## src/rtl/instruction_fetch_pkg.sv

```systemverilog
// Shared definitions for the 3-bit machine fetch stage: opcodes, fetch FSM
// state encodings and the default program store depth.
package instruction_fetch_pkg;

    // Default number of 3-bit words in the program store.
    localparam int IF_PROG_DEPTH = 16;

    // Instruction set of the 3-bit machine.
    typedef enum logic [2:0] {
        ADV = 3'd0,
        BXL = 3'd1,
        BST = 3'd2,
        JNZ = 3'd3,
        BXC = 3'd4,
        OUT = 3'd5,
        BDV = 3'd6,
        CDV = 3'd7
    } opcode_e;

    // Fetch FSM encodings.
    localparam logic [1:0] FETCH_IDLE   = 2'd0;
    localparam logic [1:0] FETCH_RUN    = 2'd1;
    localparam logic [1:0] FETCH_HALTED = 2'd2;

endpackage

```

## src/rtl/instruction_fetch_prog_mem.sv

```systemverilog
// Program store: DEPTH x 3-bit register file, one synchronous write port and
// two asynchronous read ports. Addresses are one bit wider than needed so
// that pc+1 may point one past the end; such reads return 0.
module instruction_fetch_prog_mem #(
    parameter int DEPTH = 16,
    parameter int AW    = $clog2(DEPTH)
) (
    input  logic          clk,
    input  logic          wr_en_i,
    input  logic [AW-1:0] wr_addr_i,
    input  logic [2:0]    wr_data_i,
    input  logic [AW:0]   rd_addr_a_i,
    output logic [2:0]    rd_data_a_o,
    input  logic [AW:0]   rd_addr_b_i,
    output logic [2:0]    rd_data_b_o
);

    localparam logic [AW:0] DEPTH_W = (AW+1)'(DEPTH);

    logic [2:0] mem_q [DEPTH];

    // Synchronous write port.
    // NOTE: storage has no reset on purpose; it keeps the program across rst
    // and maps onto plain flops or RAM without a reset tree.
    always_ff @(posedge clk) begin
        if (wr_en_i) begin
            mem_q[wr_addr_i] <= wr_data_i;
        end
    end

    assign rd_data_a_o = (rd_addr_a_i < DEPTH_W) ? mem_q[rd_addr_a_i[AW-1:0]] : 3'd0;
    assign rd_data_b_o = (rd_addr_b_i < DEPTH_W) ? mem_q[rd_addr_b_i[AW-1:0]] : 3'd0;

endmodule

```

## src/rtl/instruction_fetch.sv

```systemverilog
// Instruction fetch stage: holds the program store, walks pc two words at a
// time, presents opcode/operand pairs to decode, redirects on taken jumps
// (deferring them across stalls) and halts when pc runs off the program.
module instruction_fetch
    import instruction_fetch_pkg::*;
#(
    parameter int PROG_DEPTH = IF_PROG_DEPTH,
    parameter int AW         = $clog2(PROG_DEPTH)
) (
    input  logic          clk,
    input  logic          rst,
    input  logic          prog_wr_en,
    input  logic [AW-1:0] prog_wr_addr,
    input  logic [2:0]    prog_wr_data,
    input  logic [AW:0]   prog_len,
    input  logic          start,
    input  logic          stall,
    input  logic          jump_taken,
    input  logic [2:0]    jump_target,
    output logic [2:0]    opcode,
    output logic [2:0]    operand,
    output logic          instr_valid,
    output logic [AW:0]   pc_out,
    output logic          halt
);

    logic [1:0]  state_q,     state_d;
    logic [AW:0] pc_q,        pc_d;
    logic [AW:0] len_q,       len_d;
    logic        jump_pend_q, jump_pend_d;
    logic [2:0]  target_q,    target_d;
    logic [2:0]  opcode_q,    opcode_d;
    logic [2:0]  operand_q,   operand_d;
    logic        valid_q,     valid_d;
    logic [AW:0] pc_out_q,    pc_out_d;
    logic        halt_q,      halt_d;

    logic [AW:0]   pc_plus1;
    logic [AW+1:0] pc_plus1_wide;
    logic [2:0]    mem_op;
    logic [2:0]    mem_opd;
    logic          mem_wr_en;

    assign pc_plus1      = pc_q + (AW+1)'(1);
    // End-of-program compare is one bit wider so it can never wrap.
    assign pc_plus1_wide = {1'b0, pc_q} + (AW+2)'(1);
    assign mem_wr_en     = prog_wr_en && (state_q != FETCH_RUN);

    instruction_fetch_prog_mem #(
        .DEPTH (PROG_DEPTH),
        .AW    (AW)
    ) u_prog_mem (
        .clk         (clk),
        .wr_en_i     (mem_wr_en),
        .wr_addr_i   (prog_wr_addr),
        .wr_data_i   (prog_wr_data),
        .rd_addr_a_i (pc_q),
        .rd_data_a_o (mem_op),
        .rd_addr_b_i (pc_plus1),
        .rd_data_b_o (mem_opd)
    );

    // Next-state logic for the fetch FSM, pc, pending jump and output registers.
    // NOTE: every _d gets its hold value first so no path leaves it unassigned
    // and no latch is inferred.
    always_comb begin
        state_d     = state_q;
        pc_d        = pc_q;
        len_d       = len_q;
        jump_pend_d = jump_pend_q;
        target_d    = target_q;
        opcode_d    = opcode_q;
        operand_d   = operand_q;
        valid_d     = valid_q;
        pc_out_d    = pc_out_q;
        halt_d      = halt_q;

        case (state_q)
            FETCH_IDLE, FETCH_HALTED: begin
                if (start) begin
                    state_d     = FETCH_RUN;
                    len_d       = prog_len;
                    pc_d        = '0;
                    halt_d      = 1'b0;
                    valid_d     = 1'b0;
                    jump_pend_d = 1'b0;
                end
            end
            FETCH_RUN: begin
                if (stall) begin
                    // Hold everything, but remember a jump resolved meanwhile.
                    if (jump_taken) begin
                        jump_pend_d = 1'b1;
                        target_d    = jump_target;
                    end
                end else if (jump_taken || jump_pend_q) begin
                    // Redirect and drop the fall-through instruction already fetched.
                    pc_d        = jump_taken ? (AW+1)'(jump_target) : (AW+1)'(target_q);
                    jump_pend_d = 1'b0;
                    valid_d     = 1'b0;
                end else if (pc_plus1_wide >= {1'b0, len_q}) begin
                    state_d = FETCH_HALTED;
                    halt_d  = 1'b1;
                    valid_d = 1'b0;
                end else begin
                    opcode_d  = mem_op;
                    operand_d = mem_opd;
                    pc_out_d  = pc_q;
                    valid_d   = 1'b1;
                    pc_d      = pc_q + (AW+1)'(2);
                end
            end
            default: begin
                state_d = FETCH_IDLE;
            end
        endcase
    end

    // State and output registers with asynchronous active-high reset.
    // NOTE: sequential state uses non-blocking assignments so every register
    // samples the pre-edge values regardless of statement order.
    always_ff @(posedge clk or posedge rst) begin
        if (rst) begin
            state_q     <= FETCH_IDLE;
            pc_q        <= '0;
            len_q       <= '0;
            jump_pend_q <= 1'b0;
            target_q    <= '0;
            opcode_q    <= '0;
            operand_q   <= '0;
            valid_q     <= 1'b0;
            pc_out_q    <= '0;
            halt_q      <= 1'b0;
        end else begin
            state_q     <= state_d;
            pc_q        <= pc_d;
            len_q       <= len_d;
            jump_pend_q <= jump_pend_d;
            target_q    <= target_d;
            opcode_q    <= opcode_d;
            operand_q   <= operand_d;
            valid_q     <= valid_d;
            pc_out_q    <= pc_out_d;
            halt_q      <= halt_d;
        end
    end

    assign opcode      = opcode_q;
    assign operand     = operand_q;
    assign instr_valid = valid_q;
    assign pc_out      = pc_out_q;
    assign halt        = halt_q;

endmodule

```

## config.mk

```make
export PLATFORM = ihp-sg13g2
export DESIGN_NAME = instruction_fetch
export DESIGN_NICKNAME = d
export VERILOG_FILES = /design/src/rtl/instruction_fetch_pkg.sv /design/src/rtl/instruction_fetch_prog_mem.sv /design/src/rtl/instruction_fetch.sv
export SDC_FILE = /design/constraint.sdc
export NUM_CORES = 1
export LEC_CHECK = 0
export BUFFER_PORTS_ARGS = -buffer_cell sg13g2_buf_4
export CORE_MARGIN = 25
export CORE_UTILIZATION = 52
export CTS_CLUSTER_DIAMETER = 200
export DETAILED_ROUTE_END_ITERATION = 8
export PLACE_DENSITY = 0.72
export SYNTH_ARGS = -nofsm -noshare
export SYNTH_HDL_FRONTEND = slang
export SYNTH_SLANG_ARGS = --single-unit
```

## constraint.sdc

```tcl
create_clock -name clk -period 1.7 [get_ports clk]
set_input_delay 0.085 -clock clk [delete_from_list [all_inputs] [get_ports clk]]
set_output_delay 0.085 -clock clk [all_outputs]
set_load 0.01 [all_outputs]
```

## ihp-sg13g2_excerpts/config.mk

```make
# Excerpt of ihp-sg13g2/config.mk
# The design's config.mk overrides what is set with ?=.
export DONT_USE_CELLS += \
sg13g2_lgcp_1 \
sg13g2_sighold \
sg13g2_slgcp_1 \
sg13g2_dfrbp_2
export CORE_MARGIN ?= 17.5
export PLACE_DENSITY ?= 0.65
export MIN_ROUTING_LAYER    ?= Metal2
export MAX_ROUTING_LAYER    ?= Metal5
```

## ihp-sg13g2_excerpts/tech.lef

```lef
# Excerpt of ihp-sg13g2/lef/sg13g2_tech.lef
LAYER Metal2
  TYPE ROUTING ;
  DIRECTION VERTICAL ;
  PITCH 0.48 ;
  WIDTH 0.20 ;
END Metal2
LAYER Metal3
  TYPE ROUTING ;
  DIRECTION HORIZONTAL ;
  PITCH 0.42 ;
  WIDTH 0.20 ;
END Metal3
LAYER Metal4
  TYPE ROUTING ;
  DIRECTION VERTICAL ;
  PITCH 0.48 ;
  WIDTH 0.20 ;
END Metal4
LAYER Metal5
  TYPE ROUTING ;
  DIRECTION HORIZONTAL ;
  PITCH 0.42 ;
  WIDTH 0.20 ;
END Metal5
# Excerpt of ihp-sg13g2/lef/sg13g2_stdcell.lef
SITE CoreSite
  CLASS CORE ;
  SIZE 0.48 BY 3.78 ;
END CoreSite
```

## ihp-sg13g2_excerpts/setRC.tcl

```tcl
# Excerpt of ihp-sg13g2/setRC.tcl
# kohm/um and pF/um, for estimates until the routed wires are extracted.
set_layer_rc -layer Metal2 -resistance 2.53519E-03 -capacitance 1.69121E-04
set_layer_rc -layer Metal3 -resistance 1.54329E-03 -capacitance 1.82832E-04
set_layer_rc -layer Metal4 -resistance 6.31424E-04 -capacitance 1.66454E-04
set_layer_rc -layer Metal5 -resistance 6.84051E-04 -capacitance 8.57431E-05
set_wire_rc -signal -resistance 2.07259E-03 -capacitance 1.73072E-04
set_wire_rc -clock -resistance 2.48603E-03 -capacitance 1.44812E-04
```

## ihp-sg13g2_excerpts/cells.lib

```liberty
/* Excerpt of the cell library that the flow read, with its values unchanged. It holds, for a
   selection of cell families, the type with the most instances after synthesis of the first run.
   Some cells of the worst setup path after layout of the first run are included. Some of that
   path's arcs have their delay table, with only the index points near the path's slews and loads.
   Of an arc's conditions, only those that set its delay on the path are kept. Other cells,
   attributes and tables are omitted. */
/* ihp-sg13g2/lib/sg13g2_stdcell_typ_1p20V_25C.lib */
library (sg13g2_stdcell_typ_1p20V_25C) {
  delay_model : table_lookup;
  capacitive_load_unit (1,pf);
  leakage_power_unit : "1pW";
  time_unit : "1ns";
  voltage_unit : "1V";
  nom_temperature : 25;
  nom_voltage : 1.2;
  operating_conditions (sg13g2_stdcell_typ_1p20V_25C) {
    process : 1;
    temperature : 25;
    voltage : 1.2;
  }
  lu_table_template (TIMING_DELAY_7x7ds1) {
    variable_1 : input_net_transition;
    variable_2 : total_output_net_capacitance;
  }
  cell (sg13g2_and2_1) {
    area : 9.072;
    pin (X) {
      direction : "output";
      function : "(A*B)";
      timing () {
        related_pin : "B";
        timing_sense : positive_unate;
        timing_type : combinational;
        cell_fall (TIMING_DELAY_7x7ds1) {
          index_1 ("0.0186, 0.0966, 0.174");
          index_2 ("0.001, 0.0234");
          values ( \
            "0.0614448, 0.117965", \
            "0.0973659, 0.155017", \
            "0.120862, 0.179861" \
          );
        }
      }
    }
    pin (A) {
      direction : "input";
      capacitance : 0.00254256;
      rise_capacitance : 0.00254437;
      fall_capacitance : 0.00254074;
    }
    pin (B) {
      direction : "input";
      capacitance : 0.00253612;
      rise_capacitance : 0.0025895;
      fall_capacitance : 0.00248274;
    }
  }
  cell (sg13g2_buf_1) {
    area : 7.2576;
    pin (X) {
      direction : "output";
      function : "A";
      timing () {
        related_pin : "A";
        timing_sense : positive_unate;
        timing_type : combinational;
        cell_rise (TIMING_DELAY_7x7ds1) {
          index_1 ("0.0186, 0.0966, 0.174, 0.3294");
          index_2 ("0.001, 0.0234, 0.039, 0.0648");
          values ( \
            "0.0497009, 0.115315, 0.158891, 0.230819", \
            "0.0829743, 0.149228, 0.192875, 0.26469", \
            "0.103788, 0.170779, 0.214343, 0.286279", \
            "0.132908, 0.202704, 0.246186, 0.317797" \
          );
        }
      }
    }
    pin (A) {
      direction : "input";
      capacitance : 0.00226339;
      rise_capacitance : 0.00229273;
      fall_capacitance : 0.00223405;
    }
  }
  cell (sg13g2_buf_2) {
    area : 9.072;
    pin (X) {
      direction : "output";
      function : "A";
      timing () {
        related_pin : "A";
        timing_sense : positive_unate;
        timing_type : combinational;
        cell_rise (TIMING_DELAY_7x7ds1) {
          index_1 ("0.174, 0.3294");
          index_2 ("0.0468, 0.078, 0.1296");
          values ( \
            "0.190429, 0.234213, 0.306203", \
            "0.229717, 0.272788, 0.344359" \
          );
        }
      }
    }
    pin (A) {
      direction : "input";
      capacitance : 0.00261926;
      rise_capacitance : 0.002663;
      fall_capacitance : 0.00257552;
    }
  }
  cell (sg13g2_dfrbpq_1) {
    area : 48.9888;
    cell_leakage_power : 510.516;
    pin (Q) {
      direction : "output";
      function : "IQ";
      timing () {
        related_pin : "CLK";
        timing_sense : non_unate;
        timing_type : rising_edge;
        cell_rise (TIMING_DELAY_7x7ds1) {
          index_1 ("0.0186, 0.0966");
          index_2 ("0.0234, 0.039");
          values ( \
            "0.221556, 0.264872", \
            "0.259702, 0.303134" \
          );
        }
      }
    }
    pin (CLK) {
      direction : "input";
      capacitance : 0.00276968;
      rise_capacitance : 0.00296935;
      fall_capacitance : 0.00253673;
    }
    pin (D) {
      direction : "input";
      capacitance : 0.00141962;
      rise_capacitance : 0.00140953;
      fall_capacitance : 0.00142972;
    }
    pin (RESET_B) {
      direction : "input";
      capacitance : 0.00508666;
      rise_capacitance : 0.00509659;
      fall_capacitance : 0.00507838;
    }
    ff (IQ,IQN) {
      clear : "RESET_B'";
      clocked_on : "CLK";
      next_state : "D";
    }
  }
  cell (sg13g2_mux2_1) {
    area : 18.144;
    cell_leakage_power : 246.339;
    pin (X) {
      direction : "output";
      function : "(!S*A0)+(S*A1)";
      timing () {
        related_pin : "A0";
        timing_sense : positive_unate;
        timing_type : combinational;
        cell_fall (TIMING_DELAY_7x7ds1) {
          index_1 ("0.0186, 0.0966");
          index_2 ("0.001, 0.0234");
          values ( \
            "0.0971854, 0.171616", \
            "0.128783, 0.204304" \
          );
        }
      }
    }
    pin (A0) {
      direction : "input";
      capacitance : 0.00278055;
      rise_capacitance : 0.00282301;
      fall_capacitance : 0.00273808;
    }
    pin (A1) {
      direction : "input";
      capacitance : 0.00288461;
      rise_capacitance : 0.0029269;
      fall_capacitance : 0.00284232;
    }
    pin (S) {
      direction : "input";
      capacitance : 0.00505031;
      rise_capacitance : 0.00509659;
      fall_capacitance : 0.00500403;
    }
  }
  cell (sg13g2_nand2_1) {
    area : 7.2576;
    pin (Y) {
      direction : "output";
      function : "!(A*B)";
      timing () {
        related_pin : "B";
        timing_sense : negative_unate;
        timing_type : combinational;
        cell_rise (TIMING_DELAY_7x7ds1) {
          index_1 ("0.0186, 0.0966, 0.174");
          index_2 ("0.001, 0.0234, 0.039");
          values ( \
            "0.0264791, 0.090237, 0.133536", \
            "0.0522366, 0.133473, 0.178013", \
            "0.0659379, 0.1681, 0.217453" \
          );
        }
      }
    }
    pin (A) {
      direction : "input";
      capacitance : 0.00288593;
      rise_capacitance : 0.00292764;
      fall_capacitance : 0.00284422;
    }
    pin (B) {
      direction : "input";
      capacitance : 0.00297812;
      rise_capacitance : 0.00309603;
      fall_capacitance : 0.0028602;
    }
  }
  cell (sg13g2_nor2_1) {
    area : 7.2576;
    cell_leakage_power : 82.9235;
    pin (Y) {
      direction : "output";
      function : "!(A+B)";
    }
    pin (A) {
      direction : "input";
      capacitance : 0.00304068;
      rise_capacitance : 0.00301218;
      fall_capacitance : 0.00306918;
    }
    pin (B) {
      direction : "input";
      capacitance : 0.00291906;
      rise_capacitance : 0.00299277;
      fall_capacitance : 0.00284534;
    }
  }
  cell (sg13g2_o21ai_1) {
    area : 9.072;
    cell_leakage_power : 126.64;
    pin (Y) {
      direction : "output";
      function : "!((A1+A2)*B1)";
      timing () {
        related_pin : "B1";
        timing_sense : negative_unate;
        timing_type : combinational;
        when : "(!A1 * A2)";
        cell_fall (TIMING_DELAY_7x7ds1) {
          index_1 ("0.0186, 0.0966, 0.174");
          index_2 ("0.001, 0.0234");
          values ( \
            "0.0305325, 0.125421", \
            "0.0513187, 0.164905", \
            "0.0623565, 0.198658" \
          );
        }
      }
    }
    pin (A1) {
      direction : "input";
      capacitance : 0.00337155;
      rise_capacitance : 0.00346418;
      fall_capacitance : 0.00327892;
    }
    pin (A2) {
      direction : "input";
      capacitance : 0.0033406;
      rise_capacitance : 0.00352754;
      fall_capacitance : 0.00315366;
    }
    pin (B1) {
      direction : "input";
      capacitance : 0.00320963;
      rise_capacitance : 0.00329962;
      fall_capacitance : 0.00311964;
    }
  }
}
```

---- Word level (Yosys, flattened, before mapping) ----
Memory sizes are Yosys's and may differ from the RTL's.
Cells that the tools add are included.
storage, ports and cells
  register bits after elaboration ......... 29
  memory bits (writable) .................. 48
  input bits .............................. 21
  output and inout bits ................... 13
  word-level logic and storage cells ...... 71
  memories ................................ 1
memories
  memory            words  bits a word  rd ports  clocked after memory_dff  write ports  line                              text
  u_prog_mem.mem_q  16     3            2         0                         1            instruction_fetch_prog_mem.sv:20  logic [2:0] mem_q [DEPTH];
cells by class
  $add $sub $neg .......................... 3
  magnitude comparators ................... 3
  equality and inequality tests ........... 10
  multiplexer cells ....................... 28
  bitwise gates (word level) .............. 3
  reduce and logical (&&, ||, !) cells .... 13
operators with widths
  cell                                                   count
  two-way mux 5 bit                                      4
  AND reduction 4 bit                                    4
  two-way mux 1 bit                                      12
  < comparator 5 bit, second input constant              2
  one-hot mux 5 bit (2 select lines)                     1
  two-way mux 3 bit                                      3
  inequality test 3 bit, second input constant           3
  two-way mux 2 bit                                      4
  inequality test 2 bit, second input constant           4
  adder 5 x 1 -> 6 bit, second input constant            1
  >= comparator 6 x 5 -> 1 bit                           1
  one-hot mux 1 bit (2 select lines)                     3
  AND reduction 3 bit                                    2
  adder 5 x 1 -> 5 bit, second input constant            1
  adder 5 x 2 -> 5 bit, second input constant            1
  AND reduction 5 bit                                    1
  one-hot mux 2 bit (2 select lines)                     1
  inverter 1 bit                                         3
  equality test 2 x 1 -> 1 bit, second input constant    1
  equality test 2 bit, second input constant             1
  logical NOT 2 bit                                      1
  inequality test 2 x 1 -> 1 bit, second input constant  1
  AND reduction 2 bit                                    1
  nonzero test 2 bit                                     1
  3 further kinds                                        3

---- Logic depth before layout (Yosys ltp) ----
Gate-level depths: netlist of the first run.
  depth in word-level cells ............... 6
  mapped depth ............................ 11
  gate-level depth less buffers ........... 7

---- By module ----
From an unflattened synthesis of the first run, not the netlist that was laid out.
second synthesis, totals
  cells, all modules ...................... 358
  area, all modules ....................... 7723.6 µm²
by module, submodules not included
  module                      instances  cells an instance  area an instance (µm²)  seq. area each (µm²)
  instruction_fetch_prog_mem  1          209                4976.7                  2351.5
  instruction_fetch           1          149                2746.9                  1420.7

---- Least setup slack after synthesis of the first run ----
OpenSTA, ideal clock, no wires.
  path type ............................... flip-flop to flip-flop
  start ................................... register pc_q[2]
  end ..................................... register opcode_q[0] (netlist: opcode[0])
  setup time .............................. 0.118 ns
  data arrival time ....................... 1.242 ns
  required time ........................... 1.582 ns
  slack ................................... 0.340 ns
  stages on the path, launching flop included .. 11
  buffers on the path ..................... 3
  period minus slack after synthesis ...... 1.360 ns
  cells stage by stage .................... dfrbpq_1 -> buf_8 -> a21o_1 -> a221oi_1 -> or3_1 -> a221oi_1 -> and3_1 -> nand3_1 -> buf_4 -> buf_8 -> mux2_1
between the ends
  longest elaborated chain between the ends .. 4
  elaborated cells between the ends (all ways) .. 7
  classes of those cells .................. add/sub: 1; order compare: 2; mux: 1; bitwise: 1; reduce/logical: 1; memory: 1
RTL lines
  item                           line                      text
  start, declared                instruction_fetch.sv:28   logic [AW:0] pc_q, pc_d;
  start signal, assigned         instruction_fetch.sv:136  pc_q <= pc_d;
  adder 5 x 1 -> 6 bit           instruction_fetch.sv:46   assign pc_plus1_wide = {1'b0, pc_q} + (AW+2)'(1);
  >= comparator 6 x 5 -> 1 bit   instruction_fetch.sv:101  end else if (pc_plus1_wide >= {1'b0, len_q}) begin
  inverter 1 bit (no line)       -
  AND reduction 4 bit (no line)  -
  end signal, assigned           instruction_fetch.sv:140  opcode_q <= opcode_d;
  end, declared                  instruction_fetch.sv:32   logic [2:0] opcode_q, opcode_d;
Parallel ways exist; a longest one is shown, timed or not.
A chain may end at the register's enable or synchronous reset.

---- Final worst setup path of the first run ----
  start ................................... register pc_q[1]
  end ..................................... register operand_q[1] (netlist: operand[1])
between the ends
  longest elaborated chain between the ends .. 4
  elaborated cells between the ends (all ways) .. 8
  classes of those cells .................. add/sub: 2; order compare: 2; mux: 1; bitwise: 1; reduce/logical: 1; memory: 1
RTL lines
  item                           line                      text
  adder 5 x 1 -> 6 bit           instruction_fetch.sv:46
  >= comparator 6 x 5 -> 1 bit   instruction_fetch.sv:101
  inverter 1 bit (no line)       -
  AND reduction 4 bit (no line)  -
  end signal, assigned           instruction_fetch.sv:141  operand_q <= operand_d;
  end, declared                  instruction_fetch.sv:33   logic [2:0] operand_q, operand_d;
Parallel ways exist; a longest one is shown, timed or not.

---- Cells and area after synthesis of the first run, for the excerpt's cell types ----
cells by type
  cell              count  total area (µm²)
  mux2_1            88     1596.7
  dfrbpq_1          77     3772.1
  nor2_1            24     174.2
  o21ai_1           20     181.4
  buf_1             18     130.6
  nand2_1           14     101.6
  and2_1            7      63.5
  buf_2             3      27.2
  other types (23)  111    1558.3
  all cells         362    7605.7

---- Slew, load and delay along the final worst setup path of the first run ----
Loads are pin plus wire capacitance. Wire resistance can move a delay away from a plain table lookup.
start of the path
  path type ............................... flip-flop to flip-flop
  launch clock arrival .................... 0.3330 ns
arcs
  cell      arc       edge in and out  input wire delay (ns)  input transition (ns)  output load (pF)  cell delay (ns)
  dfrbpq_1  CLK to Q  rise to rise     0.0000                 0.0358                 0.0333            0.2573
  buf_1     A to X    rise to rise     0.0001                 0.1402                 0.0068            0.1121
  buf_1     A to X    rise to rise     0.0000                 0.0407                 0.0521            0.2041
  buf_2     A to X    rise to rise     0.0017                 0.2168                 0.0541            0.2112
  mux2_1    S to X    rise to fall     0.0004                 0.1181                 0.0085            0.1999
  mux4_1    A0 to X   fall to fall     0.0001                 0.0493                 0.0052            0.1874
  nand2_1   B to Y    fall to rise     0.0000                 0.0463                 0.0048            0.0475
  o21ai_1   B1 to Y   rise to fall     0.0000                 0.0513                 0.0053            0.0589
  and2_1    B to X    fall to fall     0.0000                 0.0724                 0.0042            0.0944
  mux2_1    A0 to X   fall to fall     0.0000                 0.0257                 0.0017            0.1024
at the end point
  data arrival time ....................... 1.8107 ns
  required time ........................... 1.9164 ns
  slack ................................... 0.1057 ns

==> results of run 1 <==
-- synthesized netlist by cell type --
library cell   n
nand2b_2       1
buf_8          4
or3_1          3
nand2_1       14
mux4_1        14
nand3b_1       3
buf_2          3
nand2b_1       8
nand3_1        7
nand4_1        2
o21ai_1       20
dfrbpq_1      77
nor2b_2        1
buf_1         18
a221oi_1       4
or2_1          3
tiehi          1
nor2_1        24
and2_1         7
inv_1          9
a21o_1         2
nor2b_1        6
a21oi_1       16
a22oi_1        8
mux2_1        88
buf_4          2
and3_1         2
nor3_1         9
xor2_1         2
xnor2_1        2
inv_4          2
-- cells by family after synthesis --
kind of cell | share of synthesized area, %
mux | 28.0
compound gates | 6.53
other cells | 0.0954
flops | 49.6
simple gates | 10.4
xor+xnor | 0.763
buf+inv | 4.63
-- power groups by stage --
stage / sequential, mW / clock [mW] / combinational [mW]
after CTS: 3.93 / 1.21 / 2.37
after global routing: 4.00 / 1.28 / 2.58
after floorplan: 3.78 / 0 / 1.92
after global placement: 3.94 / 0 / 2.29
after detailed placement: 3.96 / 0 / 2.34
final: 3.92 / 1.18 / 2.37
-- worst max-delay path, cell delays in order (launching register included) --
cell and delay [ns]:
dfrbpq_1 0.26, buf_1 0.11, buf_1 0.20, buf_2 0.21, mux2_1 0.20, mux4_1 0.19
nand2_1 0.05, o21ai_1 0.06, and2_1 0.09, mux2_1 0.10
-- metal layers --
layer	wire length, microns	share of wire (%)	up-vias
Metal1	-	-	1562
Metal2	6910	52	1365
Metal3	5950	45	55
Metal4	299	2.3	2
Metal5	7	0.053	-
-- timing repair --
item                                    in CTS  in global routing
resized for setup                            0                  1
hold buffers                                12                  0
hold endpoints to repair                    13                  0
endpoints found under the setup margin       0                 12
-- area by class of cell --
type,count,area share [%]
clock buffers,17,4.36
clock inverters,3,0.182
inverters,11,0.787
multi-input cells,246,38.6
flip-flops and latches,77,41.9
tie cells,48,3.87
repair buffers,78,10.2
-- final timing paths --
kind | start | end | cells after the start
worst max-delay path | pc_q[1] | operand[1] | 9
worst min-delay path | stall | instr_valid | 4
worst max register to register | pc_q[1] | operand[1] | 9
worst min register to register | halt | halt | 2
max in group asynchronous | rst | len_q[2] | 4
min in group asynchronous | rst | opcode[2] | 2
-- metrics by stage --
stage,area [sq um],TNS (ns)
6_report,8990,0
5_1_grt,8990,-0.136
4_1_cts,8990,0
3_5_place_dp,8390,0
3_3_place_gp,8390,0
2_1_floorplan,7950,0
-- sequential cells by signal, indices dropped and copies added, names as in the netlist --
| signal | cells |
|---|---|
| u_prog_mem.mem_q | 48 |
| len_q | 5 |
| operand | 3 |
| jump_pend_q | 1 |
| halt | 1 |
| state_q | 2 |
| instr_valid | 1 |
| pc_out | 5 |
| target_q | 3 |
| opcode | 3 |
| pc_q | 5 |
-- layout by cell type (no fill, tap or decap), types with 2 or more instances in the layout --
cell,count
a21o_1,2
a21oi_1,16
a221oi_1,4
a22oi_1,8
and2_1,7
and3_1,2
buf_1,30
buf_2,3
buf_4,34
buf_8,16
dfrbpq_1,77
dlygate4sd3_1,12
inv_1,12
inv_4,2
mux2_1,88
mux4_1,14
nand2_1,14
nand2b_1,8
nand3_1,7
nand3b_1,3
nand4_1,2
nor2_1,24
nor2b_1,6
nor3_1,9
o21ai_1,20
or2_1,3
or3_1,3
tiehi,48
xnor2_1,2
xor2_1,2
==> results.toml, run 1 <==
[cells_and_area]
fin_util_pct = 63.7
antenna_cells = 0
final_nets = 500
stdcell_count = 480
multi_input_comb_area_sq_um = 3470
synthToLayoutAreaGrowth_pct = 18.2
n_fill_cell = 690
drive_gt1_share_pct = 11.9
seqCellArea_sq_um = 3770

[die]
taps = 0
fp.dieW_microns = 171
placementRows = 31
core_area_sq_um = 14100
io_pins = 34
die_area_sq_um = 29200
die_h_microns = 171
start_util_pct = 53.9

[power_and_ir_drop]
ir_drop_mv = 12.6
power_density_nw_per_um2 = 830
power_mw = 7.47
p_leak_nw = 376
switching_share_pct = 24.4
seqPwrFrac_pct = 52.5
power_switching_mw = 1.82
p_int_mw = 5.64
clkPwrFrac_pct = 15.8
p_comb_share_pct = 31.7

[grt]
antenna_found_initial = 0
metal4_usage_pct = 0
grt_start_max_net_pins = 17
top_usage_layer = "Metal2"
grt_util_metal3_pct = 10.3
overflow = 0
grt_pass1_vias = 3189
grt_first_pass_wirelength_microns = 21000
use_metal2_pct = 16.3
grt_usage_pct = 6.48

[sta]
rsz0062_at_grt = "true"
min_period_ns = 1.59
drv_fanout = 1
period_share_pct = 93.8
whs_ns = 0.0389
max_slew_margin_pct = 82.9
finalHoldViolations = 0
fin_skew_ns = 0.00433
drv_slew = 0
worst_pin_slew_ns = 0.428
finalSetupViolations = 0
setup_slack_ns = 0.106
fmax_mhz = 627

[clocking]
clock_path_buffers = 2
numCtsBuffers = 17
clock_sinks = 77
clkTransAtPathRegs_ns = 0.04
cts_setup_buffers = 0
cts_htree_levels = 4
clkLatencyLatePin_ns = 0.33
cts_tree = "built"
clk_root_buffer_cell = "buf_4"

[setup_path]
cp.arrival_ns = 1.81
end_kind = "flip-flop"
crit_required_ns = 1.92
crit_fanout = 8
rrSetupSlack_ns = 0.11
cp-start-kind = "flip-flop"
path_class = "flip-flop to flip-flop"

[logic_synthesis]
ys_seq_elements = 77
synthCells = 362
syn_area_per_cell_sq_um = 21.0
netlist_area_sq_um = 7610
synth_seq_area_share_pct = 49.6
synth_area_leaders = "dfrbpq_1 50%, mux2_1 21%, mux4_1 7.0%, o21ai_1 2.4%, nor2_1 2.3%"
synth_cell_types = 31
yosys_warnings = 1
synth_top_area_cell = "dfrbpq_1"
synth_top_area_share_pct = 49.6

[routing]
drc = 0
viasPerCell = 6.22
vias = 2984
ant_nets = 0
first_pass_iters = 4
drt-wirelength-per-cell_microns = 27.4
wl_microns = 13200
drt_iter0_drc = 188

[placed_design]
port_buffers = 33
dp_cells = 448
dp_slack_ns = 0.0836
hpwl_microns = 10400
routabilityCongestion = 0.508

[run_status]
status = "complete, but fails checks"
violations = "max-fanout violations"

[hold_path]
hold_class = "input port to flip-flop"

[run]
cap_violations = 0
No activity file was read; power rests on OpenSTA's default activity.
==> inputs of run 2 (changes only) <==
Settings changed: ABC_AREA from default to 1, PLACE_DENSITY 0.72 to 0.73.
==> run 2 against run 1 <==
  * The run still ends with max-fanout violations unresolved
  * Clock power is essentially flat
  * Fmax grew 3.2%
  * Utilization shrank 0.51 points
  * Synthesized cell count grew 32%
  * Clock skew is essentially flat
  * Die area shrank 2.1%
  * Combinational power shrank 19%
  * Sequential power grew 3%
  * Non-clock buffer count is the same
  * Hold slack lost 0.022 ns
  * Global-route usage grew 0.66 points
==> results.toml, run 2 <==
[sta]
fmax_mhz = 647
max_slew_margin_pct = 85.2
drv_fanout = 1
finalHoldViolations = 0
setup_tns_ns = 0
min_period_ns = 1.55
fin_skew_ns = 0.00469
period_share_pct = 90.9
setup_slack_ns = 0.155
finalSetupViolations = 0
drv_slew = 0
rsz0062_at_grt = "false"
worst_pin_slew_ns = 0.372

[clocking]
numCtsBuffers = 17
clkTransAtPathRegs_ns = 0.03
clock_sinks = 77
clkLatencyLatePin_ns = 0.34
cts_tree = "built"
clock_path_buffers = 2
clk_root_buffer_cell = "buf_4"
cts_htree_levels = 4

[die]
placementRows = 31
die_area_sq_um = 28600
die_h_microns = 169
fp.dieW_microns = 169
core_area_sq_um = 13900
start_util_pct = 53.2
io_pins = 34
taps = 0

[cells_and_area]
final_common_cell = "nand2_1"
final_cell_mix = "114 x nand2_1, 77 x dfrbpq_1, 70 x o21ai_1"
final_nets = 623
antenna_cells = 0
synthToLayoutAreaGrowth_pct = 18.9
drive_gt1_share_pct = 13.8
largest_reg_flops = 48
fin_util_pct = 63.2
top_register = "u_prog_mem.mem_q"

[logic_synthesis]
synth_area_leaders = "dfrbpq_1 51%, nand2_1 11%, o21ai_1 8.6%, a22oi_1 4.7%, nand3_1 3.6%"
synth_cell_types = 29
synth_ff_type = "dfrbpq_1"
syn_area_per_cell_sq_um = 15.4
yosys_warnings = 1
synth_top_area_cell = "dfrbpq_1"
synthCells = 478
synth_common_cells = "114 x nand2_1, 77 x dfrbpq_1, 70 x o21ai_1, 35 x inv_1, 32 x a22oi_1"
netlist_area_sq_um = 7380
synth.most_common_cell = "nand2_1"
synth_seq_area_share_pct = 51.1
synth_top_area_share_pct = 51.1
ys_seq_elements = 77

[placed_design]
routabilityCongestion = 0.503
port_buffers = 33
dp_slack_ns = 0.112
hpwl_microns = 11600

[setup_path]
cp-start-kind = "flip-flop"
crit_fanout = 8
cp_slowest_cell = "nor2_1"
critPathMostFrequentCell = "nor2_1"
cp.arrival_ns = 1.76
end_kind = "flip-flop"
path_class = "flip-flop to flip-flop"
worstPathCellList = "buf_1 > nor2_1 > buf_8 > buf_2 > a22oi_1 > a21oi_1 > nor2_1 > a21o_1 > o21ai_1"
max_stage_delay_ns = 0.31
crit_required_ns = 1.91
reg2regPathDepth = 9

[routing]
vias = 3721
viasPerCell = 6.17
drt_iter0_drc = 232
drc = 0
wl_microns = 14500
ant_nets = 0
first_pass_iters = 4
drt-wirelength-per-cell_microns = 24.0

[grt]
grt_pass1_vias = 3732
grt_start_max_net_pins = 17
overflow = 0
grt_first_pass_wirelength_microns = 23300
antenna_found_initial = 0
grt_usage_pct = 7.14

[run_status]
violations = "max-fanout violations"
status = "complete, but fails checks"

[power_and_ir_drop]
p_leak_nw = 370
power_density_nw_per_um2 = 815
ir_drop_mv = 17.0

[run]
cap_violations = 0

[hold_path]
hold_class = "input port to flip-flop"
hold_depth = 3
==> run 2: cell count changes after synthesis, moves of 22 or more <==
| cell | change |
|---|---|
| nand3_1 | +22 |
| mux2_1 | -83 |
| inv_1 | +26 |
| nand2_1 | +100 |
| o21ai_1 | +50 |
| a22oi_1 | +24 |
==> run 2: final cells by class <==
class                      count  area, sq um
fill                         711         5110
clock inverter                 3         16.3
inverter                      37          209
clock buffer                  17          392
multi-input combinational    343         3110
sequential                    77         3770
tie                           48          348
timing repair buffer          78          929
==> run 2: cell families after synthesis <==
logic type | Yosys count | synth area share [%]
mux | 5 | 1.23
compound gates | 129 | 16.7
simple gates | 205 | 23.4
flops | 77 | 51.1
other cells | 1 | 0.0983
xor+xnor | 4 | 0.786
buf+inv | 57 | 6.66
==> run 2: routing by layer <==
metal / vias to the layer above / wire, microns / global-route usage (%)
Metal4: 2 / 516 / 0
Metal1: 1893 / - / -
Metal5: - / 12 / 0
Metal2: 1707 / 7630 / 18.1
Metal3: 119 / 6340 / 11.2
==> run 2: path summary, 6_finish.rpt <==
check / end / from / slack (ns)
min: target_q[1] / jump_taken / 0.02
max in group asynchronous: pc_out[0] / rst / 1.18
max: opcode[1] / pc_q[1] / 0.15
min in group asynchronous: halt / rst / 0.07
min reg2reg: pc_out[4] / pc_out[4] / 0.29
max reg2reg: opcode[1] / pc_q[1] / 0.15
==> run 2: worst max-delay path, delay by kind of cell (launching register included) <==
kind,cells,cell delay (ns)
AO/OA/AOI/OAI,4,0.43
AND/OR/NAND/NOR,2,0.36
flip-flops,1,0.21
buffers and inverters,3,0.42
==> run 2: timing repair <==
| item | CTS | global route |
|---|---|---|
| hold endpoints to repair | 9 | 0 |
| setup buffers | 0 | 3 |
| gates resized for setup | 0 | 0 |
| hold buffers | 9 | 0 |
| setup endpoints to repair | 0 | 5 |
==> run 2: stage by stage <==
stage	std cells	power [mW]	cell area, sq um	hold slack [ns]
after floorplan	525	5.30	7730	0.184
after global placement	571	5.86	8200	0.250
after detailed placement	571	5.95	8200	0.254
after CTS	600	7.15	8750	0.00248
after global routing	603	7.55	8780	0.00441
final	603	7.15	8780	0.0167
==> run 2: where the power goes <==
group          switching (mW)  internal, mW  total, mW
Sequential              0.432          3.61       4.04
Combinational            1.11         0.814       1.93
Clock                   0.470         0.715       1.18
Total                    2.01          5.14       7.15
==> inputs of run 3 (changes only) <==
Settings changed: CORE_MARGIN 25 to default, PLACE_DENSITY 0.73 to 0.82, RECOVER_POWER from default to 100.
==> run 3 against run 2 <==
  * The run still ends with max-fanout violations unresolved
  * Cell count up 0.33%
  * Clock power hardly changed
  * Flip-flop and latch count is the same
  * Routed wire length rose by 3.9%
  * Clock skew down 0.00064 ns
  * Largest power group unchanged
==> results.toml, run 3 (synthesis results as in run 2) <==
[run_status]
status = "complete, but fails checks"
violations = "max-fanout violations"

[grt]
grt_pass1_vias = 3804
grt_start_max_net_pins = 17
antenna_found_initial = 0
grt_usage_pct = 8.86
overflow = 0
grt_first_pass_wirelength_microns = 23900

[cells_and_area]
antenna_cells = 0
largest_reg_flops = 48
synthToLayoutAreaGrowth_pct = 17.7
final_cell_mix = "120 x nand2_1, 77 x dfrbpq_1, 70 x o21ai_1"
n_fill_cell = 719
stdcell_count = 605
top_register = "u_prog_mem.mem_q"
drive_gt1_share_pct = 9.26
final_nets = 625
final_common_cell = "nand2_1"
multi_input_comb_area_sq_um = 3050
fin_util_pct = 62.6
seqCellArea_sq_um = 3770

[clocking]
numCtsBuffers = 17
cts_htree_levels = 4
clkLatencyLatePin_ns = 0.34
clkTransAtPathRegs_ns = 0.03
clk_root_buffer_cell = "buf_4"
cts_tree = "built"
clock_path_buffers = 2
clock_sinks = 77

[setup_path]
crit_fanout = 8
rrSetupSlack_ns = 0.14
max_stage_delay_ns = 0.29
cp_slowest_cell = "dfrbpq_1"
path_class = "flip-flop to flip-flop"
worstPathCellList = "nand2_2 > nor2_2 > xnor2_1 > nor2_1 > nor2_2 > nand2_2 > nand4_1 > buf_1 > buf_1 > nand2_1 > o21ai_1"
cp.arrival_ns = 1.75
cp-start-kind = "flip-flop"
end_kind = "flip-flop"
crit_required_ns = 1.90

[sta]
fmax_mhz = 643
setup_tns_ns = 0
setup_slack_ns = 0.144
drv_fanout = 1
fin_skew_ns = 0.00404
period_share_pct = 91.5
finalSetupViolations = 0
worst_pin_slew_ns = 0.413
drv_slew = 0
rsz0062_at_grt = "false"
finalHoldViolations = 0
max_slew_margin_pct = 83.5
min_period_ns = 1.56

[run]
cap_violations = 0

[power_and_ir_drop]
power_density_nw_per_um2 = 814
ir_drop_mv = 13.7
clkPwrFrac_pct = 16.6
power_switching_mw = 2.01
p_int_mw = 5.07
p_comb_share_pct = 26.1
p_leak_nw = 374
power_mw = 7.08
switching_share_pct = 28.3
seqPwrFrac_pct = 57.3

[routing]
route.metal4.wl_microns = 1090
drt-wirelength-per-cell_microns = 24.9
drc = 0
wl_microns = 15100
wl_metal3_microns = 6070
vias = 3830
ant_nets = 0
drt_iter0_drc = 299
viasPerCell = 6.33
first_pass_iters = 5
metal2_length_microns = 7870

[placed_design]
dp_slack_ns = 0.0863
dp_cells = 571
hpwl_microns = 11600
routabilityCongestion = 0.504
port_buffers = 33

[hold_path]
hold_class = "input port to flip-flop"

[die]
start_util_pct = 53.2
fp.dieW_microns = 154
placementRows = 31
io_pins = 34
core_area_sq_um = 13900
die_area_sq_um = 23800
taps = 0
die_h_microns = 154
-- run 3: cell types whose count changed in the layout (fill, tap and decap cells not counted), moves of 6 or more --
| cell | delta |
|---|---|
| dlygate4sd2_1 | +10 |
| buf_1 | +8 |
| buf_4 | -15 |
| nand2_1 | +6 |
| nand2_2 | -6 |
-- run 3: worst paths after layout --
kind / cells past startpoint / start / endpoint
worst min-delay path: 3 / jump_taken / target_q[1]
worst min register to register: 2 / halt / halt
worst max register to register: 11 / pc_q[2] / pc_out[0]
max in group asynchronous: 4 / rst / pc_out[4]
worst max-delay path: 11 / pc_q[2] / pc_out[0]
min in group asynchronous: 2 / rst / jump_pend_q
-- run 3: power by group through the flow --
stage               Combinational, mW  Sequential, mW  Clock (mW)
floorplan                        1.38            3.92           0
CTS                              1.87            4.06        1.20
global route                     2.04            4.12        1.29
detailed placement               1.83            4.08           0
finish                           1.85            4.05        1.18
global placement                 1.77            4.05           0
-- run 3: critical path, delay by kind of cell (launching register included) --
family | cells | cell delay (ns)
XOR/XNOR | 1 | 0.20
AO/OA/AOI/OAI | 1 | 0.05
flip-flops | 1 | 0.29
buffers and inverters | 2 | 0.26
AND/OR/NAND/NOR | 7 | 0.60
-- run 3: per-stage QoR --
step	hold slack (ns)	instance area [sq um]
2_1_floorplan	0.184	7730
3_3_place_gp	0.250	8170
3_5_place_dp	0.255	8170
4_1_cts	0.0197	8760
5_1_grt	0.0243	8690
6_report	0.0382	8690
-- run 3: cell type report --
| class | instances | area share (%) |
|---|---|---|
| clock buffer | 17 | 4.51 |
| clock inverter | 3 | 0.188 |
| inverter | 37 | 2.42 |
| multi-input combinational | 343 | 35.1 |
| sequential | 77 | 43.4 |
| tie | 48 | 4.01 |
| timing repair buffer | 80 | 10.4 |
-- run 3: what timing repair did --
| action | in CTS | in global routing |
|---|---|---|
| hold buffers | 11 | 0 |
| gates resized for setup | 0 | 2 |
| setup buffers | 0 | 3 |
| endpoints found under the hold margin | 14 | 0 |
| setup endpoints to repair | 0 | 13 |
-- run 3: per-layer routing --
metal,share of wire (%),GRT usage [%]
Metal2,52,23.6
Metal4,7.2,0.309
Metal3,40,12.9
Metal5,0.24,0
